## src/rtl/apb_reg_file_pkg.sv

```systemverilog
// Shared types and constants for the APB register file.
// The optional SLVERR reporting is enabled by defining APB_REG_FILE_ERR_EN.
package apb_reg_file_pkg;

  typedef enum logic [1:0] {
    StIdle,
    StWait,
    StResp
  } state_e;

  localparam int unsigned IDX_ID    = 0;
  localparam int unsigned IDX_WRCNT = 1;

  localparam logic [31:0] DEFAULT_ID_VALUE = 32'hA9B0_0001;

endpackage

```

## src/rtl/apb_reg_file_wait_ctr.sv

```systemverilog
// Transfer sequencer: edge-detects RegENABLE, counts wait states and emits the
// one-cycle ready pulse plus the commit strobe on the edge that enters RESP.
module apb_reg_file_wait_ctr
  import apb_reg_file_pkg::*;
#(
  parameter int unsigned WAIT_STATES = 1
) (
  input  logic PCLK,
  input  logic PRESETn,
  input  logic enable,
  output logic rdy_pulse,
  output logic commit_en
);

  localparam logic [3:0] CntLoad = (WAIT_STATES == 0) ? 4'd0 : 4'(WAIT_STATES - 1);

  state_e     state_q, state_d;
  logic [3:0] cnt_q, cnt_d;
  logic       enable_q;
  logic       start;

  assign start = enable & ~enable_q;

  always_ff @(posedge PCLK or negedge PRESETn) begin
    if (!PRESETn) begin
      state_q  <= StIdle;
      cnt_q    <= 4'd0;
      enable_q <= 1'b0;
    end else begin
      state_q  <= state_d;
      cnt_q    <= cnt_d;
      enable_q <= enable;
    end
  end

  always_comb begin
    state_d = state_q;
    cnt_d   = cnt_q;
    unique case (state_q)
      StIdle: begin
        if (start) begin
          if (WAIT_STATES == 0) begin
            state_d = StResp;
          end else begin
            state_d = StWait;
            cnt_d   = CntLoad;
          end
        end
      end
      // Dropping enable mid-wait abandons the transfer without any side effect.
      StWait: begin
        if (!enable) begin
          state_d = StIdle;
        end else if (cnt_q == 4'd0) begin
          state_d = StResp;
        end else begin
          cnt_d = cnt_q - 4'd1;
        end
      end
      StResp:  state_d = StIdle;
      default: state_d = StIdle;
    endcase
  end

  always_comb begin
    rdy_pulse = (state_q == StResp);
    commit_en = (state_q != StResp) && (state_d == StResp);
  end

endmodule

```

## src/rtl/apb_reg_file.sv

```systemverilog
// Register file behind the APB slave: ID register, committed-write counter and
// byte-strobed R/W registers. Define APB_REG_FILE_ERR_EN to report SLVERR.
module apb_reg_file
  import apb_reg_file_pkg::*;
#(
  parameter int unsigned ADDR_WIDTH = 32,
  parameter int unsigned DATA_WIDTH = 32,
  parameter int unsigned STRB_WIDTH = DATA_WIDTH / 8,
  parameter int unsigned NUM_REGS = 16,
  parameter int unsigned WAIT_STATES = 1,
  parameter logic [DATA_WIDTH-1:0] ID_VALUE = DATA_WIDTH'(DEFAULT_ID_VALUE)
) (
  input  logic                  PCLK,
  input  logic                  PRESETn,
  input  logic [ADDR_WIDTH-1:0] RegADDR,
  input  logic                  RegENABLE,
  input  logic                  RegWRITE,
  input  logic [DATA_WIDTH-1:0] RegWDATA,
  input  logic [STRB_WIDTH-1:0] RegSTRB,
  output logic                  RegREADY,
  output logic [DATA_WIDTH-1:0] RegRDATA,
  output logic                  RegSLVERR
);

  localparam int unsigned IdxW    = ADDR_WIDTH - 2;
  localparam int unsigned RegIdxW = (NUM_REGS > 1) ? $clog2(NUM_REGS) : 1;

  logic [IdxW-1:0]       idx;
  logic [RegIdxW-1:0]    reg_sel;
  logic                  bad_addr;
  logic                  ro_wr;
  logic                  do_write;
  logic                  err_hit;
  logic                  rdy_pulse;
  logic                  commit_en;
  logic [DATA_WIDTH-1:0] rd_mux;

  logic [DATA_WIDTH-1:0] regs_q [NUM_REGS];
  logic [DATA_WIDTH-1:0] wr_cnt_q;
  logic [DATA_WIDTH-1:0] rdata_q;
  logic                  slverr_q;

  apb_reg_file_wait_ctr #(
    .WAIT_STATES(WAIT_STATES)
  ) u_wait_ctr (
    .PCLK     (PCLK),
    .PRESETn  (PRESETn),
    .enable   (RegENABLE),
    .rdy_pulse(rdy_pulse),
    .commit_en(commit_en)
  );

  assign idx      = RegADDR[ADDR_WIDTH-1:2];
  assign reg_sel  = idx[RegIdxW-1:0];
  assign bad_addr = (RegADDR[1:0] != 2'b00) || (idx >= IdxW'(NUM_REGS));
  assign ro_wr    = RegWRITE && (idx <= IdxW'(IDX_WRCNT));
  assign do_write = RegWRITE && !bad_addr && !ro_wr;

`ifdef APB_REG_FILE_ERR_EN
  assign err_hit = bad_addr | ro_wr;
`else
  assign err_hit = 1'b0;
`endif

  // Bad-address reads return zero whether or not errors are reported.
  always_comb begin
    rd_mux = '0;
    if (!RegWRITE && !bad_addr) begin
      if (idx == IdxW'(IDX_ID)) begin
        rd_mux = ID_VALUE;
      end else if (idx == IdxW'(IDX_WRCNT)) begin
        rd_mux = wr_cnt_q;
      end else begin
        rd_mux = regs_q[reg_sel];
      end
    end
  end

  // Indices 0 and 1 are never written; their flops stay at reset and fold away.
  always_ff @(posedge PCLK or negedge PRESETn) begin
    if (!PRESETn) begin
      for (int i = 0; i < NUM_REGS; i++) begin
        regs_q[i] <= '0;
      end
      wr_cnt_q <= '0;
    end else if (commit_en && do_write) begin
      for (int b = 0; b < STRB_WIDTH; b++) begin
        if (RegSTRB[b]) begin
          regs_q[reg_sel][8*b +: 8] <= RegWDATA[8*b +: 8];
        end
      end
      wr_cnt_q <= wr_cnt_q + DATA_WIDTH'(1);
    end
  end

  always_ff @(posedge PCLK or negedge PRESETn) begin
    if (!PRESETn) begin
      rdata_q  <= '0;
      slverr_q <= 1'b0;
    end else if (commit_en) begin
      rdata_q  <= rd_mux;
      slverr_q <= err_hit;
    end else if (rdy_pulse) begin
      rdata_q  <= '0;
      slverr_q <= 1'b0;
    end
  end

  assign RegREADY  = rdy_pulse;
  assign RegRDATA  = rdata_q;
  assign RegSLVERR = slverr_q;

`ifndef SYNTHESIS
  ready_is_pulse: assert property (@(posedge PCLK) disable iff (!PRESETn)
    RegREADY |=> !RegREADY);
  no_commit_in_resp: assert property (@(posedge PCLK) disable iff (!PRESETn)
    !(commit_en && rdy_pulse));
`endif

endmodule

```

## config.mk

```make
export PLATFORM = asap7
export DESIGN_NAME = apb_reg_file
export DESIGN_NICKNAME = d
export VERILOG_FILES = /design/src/rtl/apb_reg_file_pkg.sv /design/src/rtl/apb_reg_file_wait_ctr.sv /design/src/rtl/apb_reg_file.sv
export SDC_FILE = /design/constraint.sdc
export NUM_CORES = 1
export LEC_CHECK = 0
export ABC_AREA = 1
export BUFFER_PORTS_ARGS = -buffer_cell BUFx2_ASAP7_75t_R
export CAP_MARGIN = 15
export CORE_UTILIZATION = 63
export CORNER = BC
export DETAILED_ROUTE_END_ITERATION = 12
export GPL_TIMING_DRIVEN = 0
export PLACE_DENSITY = 0.81
export REMOVE_ABC_BUFFERS = 1
export SLEW_MARGIN = 20
export SYNTH_ARGS = -nofsm -noshare
export SYNTH_HDL_FRONTEND = slang
export SYNTH_SLANG_ARGS = --single-unit
```

## constraint.sdc

```tcl
# times in ps, capacitances in fF
create_clock -name PCLK -period 270 [get_ports PCLK]
set_input_delay 27 -clock PCLK [delete_from_list [all_inputs] [get_ports PCLK]]
set_output_delay 27 -clock PCLK [all_outputs]
set_load 2 [all_outputs]
```

==> results of run 1 <==
==> kinds of logic after synthesis <==
family	Yosys count	share of synthesized area, %
flops	519	39.7
xor+xnor	26	0.842
compound gates	959	23.1
simple gates	1158	26.1
other cells	2	0.0177
buf+inv	888	10.2
==> cells in the final DEF, fill, tap and decap left out, types with 7 or more instances in the layout <==
| cell type | instances |
|---|---|
| DFFASRHQNx1 | 519 |
| BUFx8 | 22 |
| BUFx3 | 101 |
| BUFx12f | 42 |
| NOR3x1 | 11 |
| OAI22x1 | 8 |
| AO21x1 | 20 |
| BUFx6f | 43 |
| AND4x1 | 8 |
| NAND2x1 | 561 |
| NAND3x1 | 262 |
| AOI21x1 | 31 |
| AND2x2 | 8 |
| BUFx10 | 7 |
| OAI21x1 | 607 |
| INVx3 | 13 |
| BUFx2 | 172 |
| XOR2x2 | 25 |
| OA21x2 | 73 |
| AOI22x1 | 48 |
| BUFx12 | 8 |
| AO22x1 | 164 |
| NAND2x2 | 20 |
| AND2x4 | 13 |
| BUFx16f | 81 |
| AND3x1 | 58 |
| TIEHIx1 | 519 |
| INVx1 | 559 |
| NAND3x2 | 90 |
| NOR2x1 | 109 |
==> worst max-delay path by stage <==
stage / end / slack, ps / depth (start not counted)
after floorplan: regs_q[120]$_DFFE_PN0P_ / -939 / 11
after global placement: regs_q[63]$_DFFE_PN0P_ / -1370 / 12
after detailed placement: regs_q[25]$_DFFE_PN0P_ / -201 / 15
after CTS: regs_q[91]$_DFFE_PN0P_ / -6 / 11
after global routing: regs_q[39]$_DFFE_PN0P_ / -11 / 13
final: regs_q[36]$_DFFE_PN0P_ / -6 / 13
==> power groups by stage <==
stage	registers, uW	clock network (uW)	logic (uW)
2_1_floorplan	1620	0	271
3_3_place_gp	1620	0	490
3_5_place_dp	1620	0	538
4_1_cts	1580	2200	588
5_1_grt	1580	2270	655
6_report	1580	2210	636
==> cell type report <==
| class | instances | area [sq um] | area share (%) |
|---|---|---|---|
| Clock buffer | 39 | 10.6 | 1.80 |
| Timing Repair Buffer | 444 | 62.0 | 10.5 |
| Inverter | 579 | 26.3 | 4.46 |
| Multi-Input combinational cell | 2148 | 262 | 44.5 |
| Tie cell | 520 | 22.7 | 3.86 |
| Sequential cell | 519 | 197 | 33.4 |
| Tap cell | 258 | 7.52 | 1.28 |
| Clock inverter | 11 | 1.40 | 0.237 |
==> registers in the layout (all words and copies together), names as in the netlist <==
| register | count |
|---|---|
| regs_q | 448 |
| RegRDATA | 32 |
| wr_cnt_q | 32 |
| u_wait_ctr.cnt_q | 4 |
| u_wait_ctr.state_q | 2 |
| u_wait_ctr.enable_q | 1 |
==> worst reg2reg max path: stages (launching register included) <==
cell	delay (ps)
DFFASRHQNx1	46
NAND2x1	19
NOR3x1	22
NAND2x2	19
NOR2x2	12
NAND3x2	18
BUFx6f	17
NOR3x2	8
BUFx6f	17
BUFx6f	23
BUFx16f	18
BUFx16f	20
NAND3x1	20
NAND2x1	9
==> per-layer routing <==
layer	GRT usage [%]	wire, um
M3	32.8	6660
M2	34.8	3640
M5	1.82	272
M4	2.20	1800
M7	0	11
M6	0	1
==> metrics by stage <==
stage	cell area (sq um)	TNS, ps
detailed placement	530	-65449
CTS	553	-51.6
global route	590	-1269
finish	590	-115
global placement	508	-662900
floorplan	492	-303202
==> what timing repair did <==
action / 4_1_cts / 5_1_grt
cloned: 8 / 52
pin swaps: 29 / 183
hold buffers: 69 / 0
setup endpoints to repair: 503 / 448
setup buffers: 32 / 120
endpoints found under the hold margin: 571 / 0
==> impl_metrics.tcl, run 1 <==
set metrics [dict create \
    period_share_pct 102 \
    worst_hold_path.endpoint "regs_q[185]$_DFFE_PN0P_" \
    synth-seq-cells 519 \
    syn_to_final_growth_pct 19.1 \
    crit_fanout 9 \
    ys_seq_area_share_pct 39.7 \
    dr.pass1.iters 5 \
    final_antenna_net_count 0 \
    dr_total_vias 35600 \
    fin_ws_ps -5.80 \
    critical-path-max-stage-delay_ps 46 \
    ys.flop_type "DFFASRHQNx1" \
    critPathSlowestCell "DFFASRHQNx1" \
    clk_pin_slew_ps 15 \
    seqPwrFrac_pct 35.7 \
    grt_pass1_vias 30000 \
    min_period_ps 276 \
    violations "negative setup slack" \
    grt_max_degree 104 \
    r2r_slack_ps -6 \
    yosysMostFrequentCell "OAI21x1" \
    instances_no_fill 4518 \
    yosysWarnings 1 \
    vias_per_cell 7.89 \
    pwr_density_cell_mw_per_mm2 7510 \
    cts_tree "built" \
    clk_latency_ps 79 \
    yosys-top-cells-count "OAI21x1, INVx1, NAND2x1, DFFASRHQNx1, NAND3x1" \
    track_usage_pct 14.7 \
    die_y_um 30.0 \
    start_util_pct 63.7 \
    total_leakage_power_uw 0.355 \
    core_area_sq_um 778 \
    drt_wl_total_um 12400 \
    io_pins 106 \
    hp-start "RegWDATA[25]" \
    dp.cells 4191 \
    fillers 3254 \
    critical_path_buf_inv_count 5 \
    antennaDiodeCount 0 \
    swShare_pct 35.7 \
    place_ws_ps -201 \
    path_cells "NAND2x1, NOR3x1, NAND2x2, NOR2x2, NAND3x2, BUFx6f, NOR3x2, BUFx6f, BUFx6f, BUFx16f, BUFx16f, NAND3x1, NAND2x1" \
    async_flop_share_pct 100 \
    relSlewSlack_pct 18.6 \
    slew_violations 0 \
    outcome "finished with violations" \
    power_uw 4430 \
    cp-start-kind "flop" \
    tightestPinTransition_ps 261 \
    crit_start "u_wait_ctr.cnt_q[1]$_DFFE_PN0P_" \
    cts_max_level 1 \
    ff2ff_path_depth 13 \
    synth_area_leader_cell "DFFASRHQNx1" \
    hold_class "input pin to flop" \
    rows 103 \
    end_kind "flop" \
    holdPathStages 4 \
    place_congestion 0.564 \
    crit_path_frequent_cell "BUFx6f" \
    skew_ps 8.86 \
    clockBufferDepth 3 \
    synth_area_leaders "DFFASRHQNx1, OAI21x1, NAND3x1" \
    dieArea_sq_um 902 \
    ir_drop_mv 7.10 \
    dp_hpwl_um 6990 \
    reg2reg_to "regs_q[36]$_DFFE_PN0P_" \
    finalSetupViolCount 74 \
    p_int_uw 2840 \
    maxCapViolations 0 \
    synth.avg_cell_area_sq_um 0.139 \
    drive_gt1_share_pct 18.1 \
    final_hold_viol_count 0 \
    rsz0062_at_grt "true" \
    cp.required_ps 339 \
    overflow 0 \
    reg2reg_from "u_wait_ctr.cnt_q[1]$_DFFE_PN0P_" \
    wl_per_cell_um 2.74 \
    io_buffers 104 \
    netlist_instances 3552 \
    fin_hold_ws_ps 2.40 \
    syn_area_sq_um 495 \
    cts_buffers 28 \
    combPwrFrac_pct 14.4 \
    crit_family "simple AND/OR/NAND/NOR gates" \
    drt_iter0_markers 744 \
    synth.distinct_cells 32 \
    crit_type "flop to flop" \
    cts_sinks 519 \
    die_w_um 30.0 \
    p_sw_uw 1580 \
    max_freq_mhz 3630 \
    drcViolationCount 0 \
    critPathArrivalTime_ps 344 \
    root_buffer "BUFx8" \
    nNetsFinal 4312 \
    grt_pass1_wl_um 16800 \
    final_core_utilization_pct 75.8 \
    netlist.area_leader.share_pct 39.7 \
    clock_power_share_pct 49.9 \
]
Power figures use the tool's default switching activity.
==> run 2: changes to the inputs <==
- CORE_UTILIZATION: 63 -> 60
- PLACE_DENSITY: 0.81 -> 0.77
- SKIP_LAST_GASP: unset -> 1
==> run 2 against run 1 <==
  * The run still ends with negative setup slack unresolved
  * Clock skew is 1.4 ps higher
  * Clock power is 2% higher
  * Register-to-register slack worse by 4 ps
  * Non-clock buffer count is 72 lower
  * Count of clock-buffer cells in the layout is 4 higher
  * Utilization is 5.9 points lower
  * Fmax is 10% lower
  * Largest power group unchanged
==> impl_metrics.tcl, run 2 (same netlist as run 1, synthesis figures left out) <==
set metrics [dict create \
    max_freq_mhz 3260 \
    total_leakage_power_uw 0.336 \
    cp.required_ps 327 \
    cp-start-kind "input pin" \
    slew_violations 0 \
    core_area_sq_um 821 \
    cts_tree "built" \
    pwr_density_cell_mw_per_mm2 7810 \
    nNetsFinal 4241 \
    clk_pin_slew_ps 16 \
    syn_to_final_growth_pct 15.8 \
    grt_use_m4_pct 2.47 \
    start_util_pct 60.3 \
    place_congestion 0.560 \
    dieArea_sq_um 944 \
    fin_ws_ps -36.4 \
    overflow 0 \
    seqPwrFrac_pct 35.3 \
    grt_max_degree 104 \
    place_ws_ps -201 \
    clockBufferDepth 3 \
    final_hold_viol_count 0 \
    layout_commonest_cell "OAI21x1" \
    r2r_slack_ps -10 \
    tightestPinTransition_ps 291 \
    critical_path_buf_inv_count 7 \
    tns_ps -4540 \
    path_cells "BUFx2, NOR2x2, BUFx16f, NAND2x1, NOR2x1, INVx1, NOR2x1, NOR2x2, NAND2x2, BUFx6f, BUFx16f, INVx11, BUFx8, NAND2x2, OAI21x1" \
    crit_family "buffers and inverters" \
    critPathArrivalTime_ps 363 \
    fin_hold_ws_ps 3.57 \
    drt_wl_total_um 12000 \
    relSlewSlack_pct 9.08 \
    p_int_uw 2940 \
    die_y_um 30.7 \
    drcViolationCount 0 \
    critPathSlowestCell "BUFx2" \
    die_w_um 30.7 \
    grt_pass1_vias 30000 \
    grt_use_m3_pct 32.6 \
    end_kind "flop" \
    finalSetupViolCount 353 \
    period_share_pct 113 \
    violations "negative setup slack" \
    wl_per_cell_um 2.69 \
    track_usage_pct 14.8 \
    p_sw_uw 1540 \
    combPwrFrac_pct 14.5 \
    drt_iter0_markers 584 \
    rows 106 \
    clock_power_share_pct 50.2 \
    min_period_ps 306 \
    grt_pass1_wl_um 17500 \
    critical-path-max-stage-delay_ps 28 \
    swShare_pct 34.5 \
    ir_drop_mv 7.57 \
    antennaDiodeCount 0 \
    power_uw 4480 \
    clk_latency_ps 79 \
    grtUsagem2_pct 35.5 \
    dp_hpwl_um 7040 \
    crit_type "input pin to flop" \
    hold_class "input pin to flop" \
    dr.pass1.iters 4 \
    outcome "finished with violations" \
    skew_ps 10.3 \
    cts_buffers 28 \
    root_buffer "BUFx8" \
    rsz0062_at_grt "true" \
    cts_sinks 519 \
    final_cell_mix "OAI21x1, NAND2x1, INVx1" \
    largest_register_ffs 448 \
    io_pins 106 \
    maxCapViolations 0 \
    dr_total_vias 34300 \
    crit_fanout 33 \
    vias_per_cell 7.70 \
    busiest_layer "M2" \
    final_core_utilization_pct 69.9 \
    final_antenna_net_count 0 \
    drive_gt1_share_pct 15.5 \
    regMostFlops "regs_q" \
    cts_max_level 1 \
    io_buffers 104 \
]
run 2: cell types whose count changed in the layout (fill, tap and decap cells not counted), sizes merged:
cell	change
NAND2	+1
INV	-4
NOR3	+1
BUF	-68
AO21	-1
CKINVDC	-2
run 2: layer usage:
layer / wire (um) / share of wire, %
M7: 0 / 0
M6: 0 / 0
M5: 173 / 1.4
M4: 1650 / 14
M3: 6320 / 53
M2: 3840 / 32
run 2: what timing repair did:
item / 4_1_cts / 5_1_grt
setup buffers: 54 / 49
cloned: 29 / 21
pin swaps: 69 / 124
setup endpoints to repair: 501 / 428
endpoints found under the hold margin: 526 / 0
hold buffers: 68 / 0
run 2: path summary, 6_finish.rpt:
kind,to,depth (start not counted),from
worst max-delay path,regs_q[222]$_DFFE_PN0P_,15,RegADDR[3]
worst max register to register,regs_q[127]$_DFFE_PN0P_,12,u_wait_ctr.cnt_q[1]$_DFFE_PN0P_
worst min-delay path,regs_q[95]$_DFFE_PN0P_,4,RegWDATA[31]
max in group asynchronous,regs_q[271]$_DFFE_PN0P_,8,PRESETn
min in group asynchronous,regs_q[315]$_DFFE_PN0P_,6,PRESETn
worst min register to register,u_wait_ctr.cnt_q[3]$_DFFE_PN0P_,1,u_wait_ctr.cnt_q[3]$_DFFE_PN0P_
run 2: layout make-up:
type                       instances  area, sq um
timing repair buffer             372         52.3
multi-input combinational       2149          256
fill                            3990          247
clock buffer                      43         11.5
tie                              520         22.7
tap                              266         7.76
inverter                         579         26.0
clock inverter                     5        0.423
sequential                       519          197
run 2: through the flow:
stage,instance area (sq um),instances
after floorplan,492,3761
after global placement,508,4131
after detailed placement,530,4197
after CTS,561,4388
after global routing,574,4453
final,574,4453
run 2: power by group through the flow:
stage          registers, uW  logic [uW]  clock network [uW]
3_3_place_gp            1620         494                   0
2_1_floorplan           1620         271                   0
6_report                1580         650                2250
5_1_grt                 1580         676                2330
3_5_place_dp            1620         557                   0
4_1_cts                 1580         614                2250
run 2: worst min-delay path, delay by kind of cell:
kind / cells / cell delay [ps]
compound gates: 1 / 7
buf+inv: 2 / 40
simple gates: 1 / 20
==> run 3: changes to the inputs <==
- CORE_ASPECT_RATIO: unset -> 1.75
- GPL_ROUTABILITY_DRIVEN: unset -> 0
==> run 3 against run 2 <==
  * Cell count up 0.29%
  * The flow still finishes with violations (negative setup slack)
  * Die area grew 0.49%
  * Via count is 0.75% lower
  * Routed wire length rose by 1.7%
  * Fmax is 14% lower
==> impl_metrics.tcl, run 3 (same netlist as run 1, synthesis figures left out) <==
set metrics [dict create \
    outcome "finished with violations" \
    violations "negative setup slack" \
    min_period_ps 354 \
    place_ws_ps -235 \
    track_usage_pct 15.1 \
    crit_type "input pin to flop" \
    cp-start-kind "input pin" \
    fillers 4102 \
    cts_buffers 25 \
    swShare_pct 36.0 \
    overflow 0 \
    largest_register_ffs 448 \
    syn_to_final_growth_pct 15.6 \
    hp-start "RegWDATA[17]" \
    critPathArrivalTime_ps 420 \
    endpoint "RegRDATA[12]$_DFFE_PN0P_" \
    clockBufferDepth 3 \
    ir_drop_mv 8.43 \
    p_int_uw 2730 \
    clk_pin_slew_ps 20 \
    wl_per_cell_um 2.73 \
    reg2reg_from "u_wait_ctr.cnt_q[1]$_DFFE_PN0P_" \
    vias_per_cell 7.62 \
    dp.cells 4217 \
    hold_class "input pin to flop" \
    p_sw_uw 1540 \
    regMostFlops "regs_q" \
    clk_latency_ps 77 \
    final_hold_viol_count 0 \
    dieArea_sq_um 949 \
    seqPwrFrac_pct 36.9 \
    crit_path_frequent_cell "BUFx16f" \
    cts_max_level 1 \
    clock_power_share_pct 48.1 \
    ff2ff_path_depth 13 \
    reg2reg_to "regs_q[104]$_DFFE_PN0P_" \
    grt_pass1_wl_um 17900 \
    end_kind "flop" \
    relSlewSlack_pct 10.3 \
    core_area_sq_um 819 \
    final_antenna_net_count 0 \
    finalSetupViolCount 166 \
    crit_start "RegADDR[3]" \
    drive_gt1_share_pct 15.5 \
    skew_ps 8.85 \
    cp.required_ps 336 \
    die_y_um 40.0 \
    period_share_pct 131 \
    total_leakage_power_uw 0.335 \
    max_freq_mhz 2820 \
    final_core_utilization_pct 69.9 \
    final_cell_mix "OAI21x1, NAND2x1, INVx1" \
    rows 140 \
    antennaDiodeCount 0 \
    drt_iter0_markers 569 \
    dp_hpwl_um 7440 \
    cts_sinks 519 \
    fin_ws_ps -84.3 \
    rsz0062_at_grt "true" \
    maxCapViolations 0 \
    io_pins 106 \
    place_area_sq_um 532 \
    io_buffers 104 \
    nNetsFinal 4241 \
    tightestPinTransition_ps 287 \
    dr.pass1.iters 4 \
    critical-path-max-stage-delay_ps 52 \
    layout_commonest_cell "OAI21x1" \
    drt_wl_total_um 12200 \
    start_util_pct 60.5 \
    critPathSlowestCell "NAND2x2" \
    grt_max_degree 103 \
    path_cells "BUFx4f, AND2x4, BUFx16f, NAND2x2, BUFx16f, INVx11, BUFx12f, BUFx16f, AO22x2, NOR2x1, AND3x1, OAI21x1" \
    combPwrFrac_pct 15.0 \
    crit_fanout 65 \
    slew_violations 0 \
    grt_pass1_vias 30900 \
    die_w_um 23.7 \
    cts_tree "built" \
    r2r_slack_ps -10 \
    dr_total_vias 34000 \
    final_area_sq_um 573 \
    instances_no_fill 4466 \
    drcViolationCount 0 \
    pwr_density_cell_mw_per_mm2 7460 \
    root_buffer "BUFx8" \
]
[run 3: cell types whose count changed in the layout (fill, tap and decap cells not counted), sizes merged]
cell     before  now
CKINVDC       0    2
NOR2        115  116
AND2         22   20
NOR3         18   17
INV         584  585
NAND2       582  581
NAND3       352  351
[run 3: per-layer routing]
layer  vias up  track usage [%]  routed length [um]
M7           -                0                   0
M2       19600             30.3                3420
M4         186             1.44                1130
M1       12100                -                   -
M6           0                0                   4
M3        2205             37.8                7280
M5           4             2.64                 347
[run 3: cell type report]
type / instances / area [sq um] / area share (%)
clock buffers: 37 / 9.67 / 1.69
clock inverters: 7 / 0.846 / 0.148
inverters: 579 / 26.5 / 4.63
multi-input cells: 2145 / 256 / 44.7
flip-flops and latches: 519 / 197 / 34.4
well taps: 280 / 8.16 / 1.43
tie cells: 520 / 22.7 / 3.97
repair buffers: 378 / 52.0 / 9.08
repair inverters: 1 / 0.117 / 0.0204
[run 3: timing repair]
item | 4_1_cts | 5_1_grt
cloned | 23 | 17
endpoints found under the hold margin | 559 | 0
setup endpoints to repair | 503 | 382
resized for setup | 134 | 91
setup buffers | 80 | 45
pin swaps | 50 | 164
hold buffers | 57 | 0
[run 3: power groups by stage]
stage / Sequential (uW) / Combinational (uW) / Clock [uW]
after CTS: 1580 / 619 / 2050
after global routing: 1580 / 662 / 2120
final: 1580 / 640 / 2050
after floorplan: 1620 / 271 / 0
after detailed placement: 1620 / 546 / 0
after global placement: 1630 / 496 / 0
[run 3: worst min-delay path by stage]
stage,endpoint,depth (start not counted),slack (ps)
global route,regs_q[209]$_DFFE_PN0P_,4,2
finish,regs_q[209]$_DFFE_PN0P_,4,5
global placement,u_wait_ctr.enable_q$_DFF_PN0_,1,31
CTS,regs_q[145]$_DFFE_PN0P_,4,0.6
floorplan,RegRDATA[0]$_DFFE_PN0P_,0,10
detailed placement,u_wait_ctr.enable_q$_DFF_PN0_,1,30
[run 3: stage by stage]
step / setup TNS, ps / hold WS (ps) / power (uW)
floorplan: -303202 / 10.1 / 1900
global placement: -673339 / 30.5 / 2120
detailed placement: -81268 / 30.3 / 2170
CTS: -543 / 0.585 / 4250
global route: -2574 / 1.71 / 4360
finish: -2569 / 5.37 / 4270
[run 3: worst max-delay path: cells and delay by family]
kind	cells	cell delay, ps
AND/OR/NAND/NOR	4	102
AO/OA/AOI/OAI	2	40
buffers and inverters	6	110
